==> src/rtl/sram_host_ctrl.sv <==
// Host-side sequencer for sram_top: serialises writes (shift/load/w_en) and runs reads with a response channel.
// Optional read watchdog enabled by defining SRAM_RD_TIMEOUT_EN.
module sram_host_ctrl #(
  parameter int unsigned ROWS           = 16,
  parameter int unsigned COLS           = 8,
  parameter int unsigned TIMEOUT_CYCLES = 64
) (
  input  logic                    clk,
  input  logic                    srst,
  input  logic                    req_valid,
  output logic                    req_ready,
  input  logic                    req_we,
  input  logic [$clog2(ROWS)-1:0] req_addr,
  input  logic [COLS-1:0]         req_wdata,
  output logic                    rsp_valid,
  input  logic                    rsp_ready,
  output logic [COLS-1:0]         rsp_data,
  output logic                    rsp_err,
  output logic                    wr_done,
  output logic                    serial_in,
  output logic                    shift,
  output logic                    load,
  output logic                    w_en,
  output logic                    r_en,
  output logic [$clog2(ROWS)-1:0] addr,
  input  logic                    data_valid,
  input  logic [COLS-1:0]         data_out
);

  localparam int unsigned AW = $clog2(ROWS);
  localparam int unsigned CW = $clog2(COLS + 1);

  typedef enum logic [2:0] {
    IDLE,
    SHIFT,
    LOAD,
    WRITE,
    READ,
    RESP
  } state_t;

  state_t          state_q, state_d;
  logic [CW-1:0]   cnt_q, cnt_d;
  logic [COLS-1:0] sreg_q, sreg_d;
  logic [AW-1:0]   addr_d;
  logic [COLS-1:0] rdata_d;

`ifdef SRAM_RD_TIMEOUT_EN
  localparam int unsigned TW = $clog2(TIMEOUT_CYCLES + 1);
  logic [TW-1:0] tcnt_q, tcnt_d;
  logic          err_d;
`else
  assign rsp_err = 1'b0;
`endif

  always_comb begin
    state_d = state_q;
    cnt_d   = cnt_q;
    sreg_d  = sreg_q;
    addr_d  = addr;
    rdata_d = rsp_data;
`ifdef SRAM_RD_TIMEOUT_EN
    tcnt_d  = tcnt_q;
    err_d   = rsp_err;
`endif
    case (state_q)
      IDLE: begin
        if (req_valid) begin
          addr_d = req_addr;
          cnt_d  = '0;
          if (req_we) begin
            sreg_d  = req_wdata;
            state_d = SHIFT;
          end else begin
            state_d = READ;
`ifdef SRAM_RD_TIMEOUT_EN
            tcnt_d  = '0;
`endif
          end
        end
      end
      SHIFT: begin
        // serial_in is always the shifter MSB, giving bit COLS-1-cnt each cycle
        sreg_d = sreg_q << 1;
        if (cnt_q == CW'(COLS - 1)) begin
          cnt_d   = '0;
          state_d = LOAD;
        end else begin
          cnt_d = cnt_q + 1'b1;
        end
      end
      LOAD:  state_d = WRITE;
      WRITE: state_d = IDLE;
      READ: begin
        if (data_valid) begin
          rdata_d = data_out;
          state_d = RESP;
`ifdef SRAM_RD_TIMEOUT_EN
          err_d   = 1'b0;
        end else if (tcnt_q == TW'(TIMEOUT_CYCLES - 1)) begin
          rdata_d = '0;
          err_d   = 1'b1;
          state_d = RESP;
        end else begin
          tcnt_d = tcnt_q + 1'b1;
`endif
        end
      end
      RESP: begin
        if (rsp_ready) state_d = IDLE;
      end
      default: state_d = IDLE;
    endcase
  end

  // Outputs are registered from the next-state decode so they line up with the state they belong to.
  always_ff @(posedge clk) begin
    if (srst) begin
      state_q   <= IDLE;
      cnt_q     <= '0;
      sreg_q    <= '0;
      addr      <= '0;
      rsp_data  <= '0;
      req_ready <= 1'b1;
      rsp_valid <= 1'b0;
      wr_done   <= 1'b0;
      serial_in <= 1'b0;
      shift     <= 1'b0;
      load      <= 1'b0;
      w_en      <= 1'b0;
      r_en      <= 1'b0;
`ifdef SRAM_RD_TIMEOUT_EN
      tcnt_q    <= '0;
      rsp_err   <= 1'b0;
`endif
    end else begin
      state_q   <= state_d;
      cnt_q     <= cnt_d;
      sreg_q    <= sreg_d;
      addr      <= addr_d;
      rsp_data  <= rdata_d;
      req_ready <= (state_d == IDLE);
      rsp_valid <= (state_d == RESP);
      wr_done   <= (state_d == WRITE);
      serial_in <= (state_d == SHIFT) & sreg_d[COLS-1];
      shift     <= (state_d == SHIFT);
      load      <= (state_d == LOAD);
      w_en      <= (state_d == WRITE);
      r_en      <= (state_d == READ);
`ifdef SRAM_RD_TIMEOUT_EN
      tcnt_q    <= tcnt_d;
      rsp_err   <= err_d;
`endif
    end
  end

endmodule

==> config.mk <==
export PLATFORM = ihp-sg13g2
export DESIGN_NAME = sram_host_ctrl
export DESIGN_NICKNAME = d
export VERILOG_FILES = /design/src/rtl/sram_host_ctrl.sv
export SDC_FILE = /design/constraint.sdc
export NUM_CORES = 1
export LEC_CHECK = 0
export ABC_AREA = 0
export BUFFER_PORTS_ARGS = -buffer_cell sg13g2_buf_1
export CAP_MARGIN = 20
export CORE_AREA = 18 18 93 96
export DETAILED_ROUTE_END_ITERATION = 7
export DIE_AREA = 0 0 111 114
export PLACE_DENSITY_LB_ADDON = 0.15
export SYNTH_ARGS = -nofsm -noshare
export SYNTH_HDL_FRONTEND = slang
export SYNTH_SLANG_ARGS = --single-unit
==> constraint.sdc <==
create_clock -name clk -period 3.03 [get_ports clk]
set_input_delay 0.606 -clock clk [delete_from_list [all_inputs] [get_ports clk]]
set_output_delay 0.606 -clock clk [all_outputs]
set_load 0.05 [all_outputs]
==> results.cfg, run 1 <==
[job]
max_cap_violations = 0

[worst_setup_path]
worstPathArrival_ps = 1370
cp.required_ps = 3120
critPathSlowestCell = buf_1
crit_fanout = 8
crit_chain = buf_1 -> nand2b_2 -> nor3_2 -> buf_1 -> a22oi_1 -> a21oi_1
worstSetupStartpoint = req_valid
cp-end-kind = register
cp_num_buf_inv = 2
cpPeakStageDelay_ps = 220
crit_top_cell = buf_1
start_kind = primary input
worstSetupPathType = in2reg
r2r-start = state_q[2]
critical_path.top_delay_family = buffers and inverters

[place]
post-dp-hpwl_um = 3930
io_buffers = 45
gp_congestion = 0.484

[sta]
finalCriticalPeriod_ps = 1280
drv_slew = 0
hold_viol_final = 0
slew_headroom = 0.910
drv_fanout = 0
rsz0062_at_grt = no
setup_viol_count_final = 0
fmaxAchievable_mhz = 779
finalCritPeriodShare = 0.423
worstMarginPinSlew_ps = 226
skew_ps = 2.93
fin_tns_setup_ps = 0

[die]
core_um2 = 5620
start_util = 0.491
rows = 20
tapCellCount = 0
ioPinCount = 47
die_area_um2 = 12700
dieHeight_um = 114
fp.dieW_um = 111

[clocking]
h-tree-depth = 3
cts_setup_buffers = 0
clk_pin_slew_ps = 40
insertion_delay_ps = 220
clk_path_buf_depth = 2
cts.repair.resized = 0
cts_hold_buf = 0
cts_buffers = 9
cts.sinks = 34
tritoncts = done
root_buffer = buf_4

[pwr]
total_power_w = 0.000952
leakage_nw = 149
power_density_nw_per_um2 = 277
clockPowerShare = 0.231
pwr-share-comb = 0.096
ir_drop_v = 0.00222
swShare = 0.183
power.internal_w = 0.000778
p_sw_w = 0.000174
power_frac_seq = 0.674

[hold_path]
hp-class = reg2reg
min_from = cnt_q[3]

[synth]
synth-seq-cells = 34
syn_avg_cell_area_um2 = 18.8
yosys_warnings = 1
netlist-cell-type-count = 28
seq_area_frac_synth = 0.604
syn_area_um2 = 2760
syn-instance-count = 147

[global_route]
grt_first_pass_wirelength_um = 7800
gr-usage-all-layers = 0.0576
first_global_vias = 1260
grt_max_degree = 9
grt_antenna_before_repair = 0
overflow = 0

[detailed_routing]
wire_per_inst_um = 20.4
vias = 1186
post-route-drc-count = 0
wl_metal4_um = 46
highest_layer = Metal4
via_per_inst = 5.00
wl_metal2_um = 2950
wl_metal3_um = 1850
drt_iter0_drc = 59
routed_wl_um = 4840
route.antenna.remaining_nets = 0
first_pass_iters = 4

[finish]
syn2layout_area_growth_pct = 24.7
layout_common_cells = buf_1, dfrbpq_1, tiehi
final_nets = 259
drive_above_1_share = 0.0591
antennaDiodeCount = 0
final_common_cell = buf_1

[run_status]
outcome = complete, no violations
## metal layers
| metal | global-route usage | vias to the layer above |
|---|---|---|
| Metal3 | 0.0793 | 14 |
| Metal5 | 0 | - |
| Metal4 | 0 | 0 |
| Metal1 | - | 665 |
| Metal2 | 0.164 | 507 |
## area by class of cell
class / instances / area, um^2
multi-input cells: 98 / 965
clock inverters: 6 / 32.7
flip-flops and latches: 34 / 1670
fillers: 309 / 2180
clock buffers: 9 / 131
tie cells: 35 / 254
inverters: 4 / 21.8
repair buffers: 51 / 370
## cell families after synthesis
family | share of synthesized area
AO/OA/AOI/OAI | 0.118
buffers and inverters | 0.0414
flip-flops | 0.604
other | 0.00526
multiplexers | 0.0526
AND/OR/NAND/NOR | 0.180
## state kept, by name, indices dropped and copies added (netlist names)
signal	count
load	1
req_ready	1
state_q	3
r_en	1
serial_in	1
cnt_q	4
w_en	1
shift	1
addr	4
rsp_data	8
sreg_q	8
rsp_valid	1
## per-stage QoR
step / cell area, um^2 / utilization / instances / setup slack [ps] / hold slack (ps)
floorplan: 3000 / - / 180 / 1770 / 258
global placement: 3280 / 0.583 / 222 / 1570 / 270
detailed placement: 3280 / 0.583 / 222 / 1520 / 277
CTS: 3440 / 0.612 / 237 / 1740 / 289
global route: 3440 / 0.612 / 237 / 1660 / 313
finish: 3440 / 0.612 / 237 / 1750 / 285
## tightest hold or removal path, stage by stage, from the launching register on
cell and delay (ps):
dfrbpq_1 170, inv_1 40, nor3_1 40
## Yosys cell counts (all sizes together)
| cell type | number | area, um^2 |
|---|---|---|
| nand3 | 1 | 9.07 |
| nor2b | 13 | 118 |
| nand2 | 13 | 98.0 |
| nor2 | 12 | 94.3 |
| and2 | 2 | 18.1 |
| a221oi | 1 | 14.5 |
| tiehi | 1 | 7.26 |
| tielo | 1 | 7.26 |
| a21oi | 20 | 181 |
| nand2b | 3 | 32.7 |
| mux2 | 8 | 145 |
| o21ai | 7 | 63.5 |
| nand3b | 1 | 12.7 |
| and3 | 1 | 12.7 |
| inv | 4 | 21.8 |
| buf | 9 | 92.5 |
| a22oi | 6 | 65.1 |
| dfrbpq | 34 | 1670 |
| nand4 | 1 | 10.9 |
| nor3 | 7 | 70.8 |
| or2 | 2 | 18.1 |
## power by group through the flow
| stage | Combinational (W) | Clock (W) | Sequential, W |
|---|---|---|---|
| CTS | 0.0000919 | 0.000227 | 0.000641 |
| finish | 0.0000912 | 0.000220 | 0.000641 |
| global placement | 0.0000891 | 0 | 0.000648 |
| detailed placement | 0.0000912 | 0 | 0.000648 |
| floorplan | 0.0000513 | 0 | 0.000666 |
| global route | 0.000101 | 0.000248 | 0.000643 |
## path summary, 6_finish.rpt
path / cells after the start / endpoint / slack, ps
worst max-delay path: 6 / sreg_q[1] / 1750
worst min-delay path: 2 / cnt_q[3] / 290
worst max register to register: 6 / serial_in / 1800
worst min register to register: 2 / cnt_q[3] / 290
(Power assumes the default switching activity.)
==> run 2, diff against run 1 <==
--- a/config.mk
+++ b/config.mk
@@ -8,9 +8,9 @@
 export ABC_AREA = 0
 export BUFFER_PORTS_ARGS = -buffer_cell sg13g2_buf_1
 export CAP_MARGIN = 20
-export CORE_AREA = 18 18 93 96
+export CORE_AREA = 18 18 96 99
 export DETAILED_ROUTE_END_ITERATION = 7
-export DIE_AREA = 0 0 111 114
+export DIE_AREA = 0 0 114 117
 export PLACE_DENSITY_LB_ADDON = 0.15
 export SYNTH_ARGS = -nofsm -noshare
 export SYNTH_HDL_FRONTEND = slang
==> constraint.sdc (replaced) <==
create_clock -name clk -period 1.16 [get_ports clk]
set_input_delay 0.232 -clock clk [delete_from_list [all_inputs] [get_ports clk]]
set_output_delay 0.232 -clock clk [all_outputs]
set_load 0.05 [all_outputs]
==> run 2 against run 1 <==
Compared with the run above:
- non-clock buffer count rose by 5
- final cell count is 2.1% higher
- wire length decreased by 2.0%
- sequential share of layout area is 0.56 points lower
- power grew to 2.6 times the previous value
- clock skew barely moved
- global-route usage shrank 0.27 points
- register-to-register slack worse by 1700 ps
- combinational power rose to 2.7 times the previous value
- critical path depth did not move
- die area is 5.4% higher
- clock power grew to 2.6 times the previous value
- largest cell class unchanged
- largest power group unchanged
==> results.cfg, run 2 (synthesis results as in run 1) <==
[sta]
slew_headroom = 0.910
finalCritPeriodShare = 0.892
hold_viol_final = 0
finalCriticalPeriod_ps = 1030
fmaxAchievable_mhz = 967
setup_viol_count_final = 0
drv_fanout = 0
drv_slew = 0
worstMarginPinSlew_ps = 225
rsz0062_at_grt = no
holdWs_ps = 177
fin_tns_setup_ps = 0
skew_ps = 3.26

[global_route]
grt_antenna_before_repair = 0
grt_max_degree = 9
gr-usage-all-layers = 0.0549
metal4_usage = 0
first_global_vias = 1300
globalRoutemetal2Util = 0.140
grt_first_pass_wirelength_um = 7780
overflow = 0
top_usage_layer = Metal2
use_metal3 = 0.0847

[die]
dieHeight_um = 117
die_area_um2 = 13300
fp.dieW_um = 114
tapCellCount = 0
start_util = 0.447
ioPinCount = 47
rows = 21
core_um2 = 6170

[detailed_routing]
drt_iter0_drc = 98
route.antenna.remaining_nets = 0
via_per_inst = 4.91
first_pass_iters = 4
wire_per_inst_um = 19.6
post-route-drc-count = 0
vias = 1189
routed_wl_um = 4740

[clocking]
insertion_delay_ps = 220
tritoncts = done
cts_buffers = 9
cts_setup_buffers = 0
cts.sinks = 34
clk_path_buf_depth = 2
root_buffer = buf_4
h-tree-depth = 3
cts_hold_buf = 0
clk_pin_slew_ps = 40
cts.repair.resized = 0

[worst_setup_path]
worstSetupPathType = reg2reg
start_kind = register
worstSetupStartpoint = state_q[2]
r2r_end = serial_in
critPathSlowestCell = dfrbpq_1
cp.required_ps = 1260
crit_chain = nor2_1 -> and2_1 -> buf_2 -> and2_1 -> a221oi_1 -> nor2b_1
worstPathArrival_ps = 1130
rrSetupSlack_ps = 130
rr_worst_depth = 6
path_depth = 6
cpPeakStageDelay_ps = 220
crit_top_cell = and2_1
r2r-start = state_q[2]
critical_path.top_delay_family = simple AND/OR/NAND/NOR gates
cp_num_buf_inv = 1
crit_path_end = serial_in
crit_fanout = 8
cp-end-kind = register

[finish]
layout_common_cells = buf_1, dfrbpq_1, tiehi
syn2layout_area_growth_pct = 26.1
final_nets = 264
final_common_cell = buf_1
reg.largest.list = rsp_data (8), sreg_q (8)
drive_above_1_share = 0.0661
antennaDiodeCount = 0

[place]
gp_congestion = 0.513
io_buffers = 45
post-dp-hpwl_um = 3880

[job]
max_cap_violations = 0

[hold_path]
hp-class = in2reg

[pwr]
ir_drop_v = 0.00573
total_power_w = 0.00250
leakage_nw = 178
power_density_nw_per_um2 = 718

[run_status]
outcome = complete, no violations
run 2: cell count changes in the layout (fill, tap and decap cells not counted):
cell   change
buf_1      +3
buf_2      +2
run 2: worst reg2reg max path: cells and delay by family (launching register included):
family                 cells  stage delay (ps)
AND/OR/NAND/NOR            4              490
flip-flops                 1              220
buffers and inverters      1              160
AO/OA/AOI/OAI              1               40
run 2: stage by stage:
stage	util	instances	instance area, um^2	setup slack [ps]
final	0.564	242	3480	125
after global routing	0.564	242	3480	20.9
after CTS	0.563	242	3480	85.9
after detailed placement	0.537	227	3310	92.0
after global placement	0.537	227	3310	125
after floorplan	-	180	3000	197
run 2: how the worst min path moves through the flow:
stage	from	end	slack, ps	cells after the start
finish	req_addr[2]	addr[2]	180	3
global route	req_addr[2]	addr[2]	160	3
floorplan	cnt_q[3]	cnt_q[3]	260	2
detailed placement	cnt_q[3]	cnt_q[3]	290	2
CTS	req_addr[2]	addr[2]	170	3
global placement	cnt_q[3]	cnt_q[3]	280	2
run 2: layout make-up:
cell class	count	area, um^2
inverter	4	21.8
tie	35	254
multi-input combinational	98	965
clock buffer	9	131
fill	360	2690
clock inverter	6	32.7
timing repair buffer	56	410
sequential	34	1670
run 2: where the power goes:
group	internal, W	switching (W)	total [W]
sequential	0.00165	0.0000199	0.00167
clock	0.000299	0.000280	0.000580
combinational	0.0000845	0.000161	0.000246
total	0.00204	0.000461	0.00250
run 2: metal layers:
metal   part of all wire  wire length, um  vias to the layer above
Metal1                 -                -                      673
Metal2              0.55             2630                      504
Metal3              0.43             2050                       12
Metal4             0.014               68                        0
Metal5                 0                0                        -
==> run 3, diff against run 2 <==
--- a/config.mk
+++ b/config.mk
@@ -8,9 +8,9 @@
 export ABC_AREA = 0
 export BUFFER_PORTS_ARGS = -buffer_cell sg13g2_buf_1
 export CAP_MARGIN = 20
-export CORE_AREA = 18 18 96 99
+export CORE_AREA = 25 25 103 106
 export DETAILED_ROUTE_END_ITERATION = 7
-export DIE_AREA = 0 0 114 117
+export DIE_AREA = 0 0 128 131
 export PLACE_DENSITY_LB_ADDON = 0.15
 export SYNTH_ARGS = -nofsm -noshare
 export SYNTH_HDL_FRONTEND = slang
==> run 3 against run 2 <==
Compared with the run above:
- critical path type unchanged
- combinational power hardly changed
- worst setup slack got worse by 32 ps
- final cell count fell by 0.41%
- via count shrank 0.50%
- register-to-register slack got worse by 30 ps
- sequential share of layout area hardly changed
- largest cell class unchanged
- clock skew barely moved
==> results.cfg, run 3 (synthesis results as in run 1) <==
[clocking]
root_buffer = buf_4
insertion_delay_ps = 220
cts_buffers = 9
cts_hold_buf = 0
clk_pin_slew_ps = 40
tritoncts = done
cts.sinks = 34
clk_path_buf_depth = 2
h-tree-depth = 3

[die]
tapCellCount = 0
ioPinCount = 47
dieHeight_um = 131
start_util = 0.450
rows = 21
core_um2 = 6130
die_area_um2 = 16800
fp.dieW_um = 128

[sta]
skew_ps = 3.38
finalCriticalPeriod_ps = 1070
rsz0062_at_grt = no
drv_fanout = 0
fmaxAchievable_mhz = 938
worstMarginPinSlew_ps = 231
fin_tns_setup_ps = 0
hold_viol_final = 0
drv_slew = 0
slew_headroom = 0.908
setup_viol_count_final = 0
finalCritPeriodShare = 0.920

[finish]
reg.largest.list = rsp_data (8), sreg_q (8)
antennaDiodeCount = 0
layout_common_cells = buf_1, dfrbpq_1, tiehi
drive_above_1_share = 0.0664
final_common_cell = buf_1
stdcell_count = 241
n_fill_cell = 347
final_nets = 263
syn2layout_area_growth_pct = 26.0

[detailed_routing]
routed_wl_um = 5250
first_pass_iters = 3
wl_metal3_um = 2220
wl_metal4_um = 21
drt_iter0_drc = 50
vias = 1183
wl_metal2_um = 3010
route.antenna.remaining_nets = 0
post-route-drc-count = 0
wire_per_inst_um = 21.8
via_per_inst = 4.91

[global_route]
first_global_vias = 1290
grt_first_pass_wirelength_um = 8470
gr-usage-all-layers = 0.0475
grt_antenna_before_repair = 0
grt_max_degree = 9
overflow = 0

[pwr]
power_density_nw_per_um2 = 718
ir_drop_v = 0.00737
leakage_nw = 178

[place]
gp_congestion = 0.534
post-dp-hpwl_um = 4320
io_buffers = 45
dp_cells = 226

[worst_setup_path]
cp.required_ps = 1250
cp-end-kind = register
crit_fanout = 8
worstPathArrival_ps = 1160
start_kind = register
worstSetupPathType = reg2reg

[run_status]
outcome = complete, no violations

[job]
max_cap_violations = 0

[hold_path]
hp-class = in2reg
run 3: cell types whose count changed in the layout (fill, tap and decap cells not counted):
| cell | before | now |
|---|---|---|
| buf_2 | 2 | 1 |
| nor3_1 | 6 | 5 |
| nor3_2 | 1 | 2 |
run 3: worst paths after layout:
path,startpoint,to,slack [ps],depth (start not counted)
min reg2reg,cnt_q[3],cnt_q[3],290,2
max,state_q[1],sreg_q[6],90,5
max reg2reg,state_q[1],sreg_q[6],90,5
min,req_addr[0],addr[0],180,3
run 3: what timing repair did:
| item | in CTS | in global routing |
|---|---|---|
| resized for setup | 0 | 1 |
| setup buffers | 0 | 0 |
| endpoints found under the setup margin | 0 | 1 |
run 3: per-layer routing:
layer / part of all wire / track usage / vias to the layer above
Metal5: 0 / 0 / -
Metal4: 0.0040 / 0 / 0
Metal3: 0.42 / 0.0699 / 4
Metal2: 0.57 / 0.126 / 504
Metal1: - / - / 675
run 3: through the flow:
step | total power [W] | worst slack (ps) | area [um^2] | hold slack [ps] | utilization
global route | 0.00262 | 3.81 | 3480 | 167 | 0.567
floorplan | 0.00187 | 197 | 3000 | 258 | -
detailed placement | 0.00194 | 109 | 3310 | 281 | 0.539
global placement | 0.00193 | 126 | 3310 | 280 | 0.539
finish | 0.00250 | 93.4 | 3480 | 181 | 0.567
CTS | 0.00252 | 91.9 | 3470 | 169 | 0.566
run 3: worst max-delay path, cell delays in order, from the launching register on:
cell and delay [ps]:
dfrbpq_1 220, or2_1 140, nor3_2 180, buf_1 200, a22oi_1 110, a21oi_1 80
run 3: power breakdown:
part           switching (W)  total [W]  internal [W]
combinational       0.000163   0.000246     0.0000831
sequential         0.0000217    0.00168       0.00165
clock               0.000275   0.000574      0.000299
total               0.000460    0.00250       0.00204
run 3: final cells by class:
class | instances | area (um^2) | share of cell area
Multi-Input combinational cell | 98 | 973 | 0.280
Tie cell | 35 | 254 | 0.0730
Sequential cell | 34 | 1670 | 0.479
Timing Repair Buffer | 55 | 401 | 0.115
Clock buffer | 9 | 131 | 0.0376
Inverter | 4 | 21.8 | 0.00626
Clock inverter | 6 | 32.7 | 0.00939
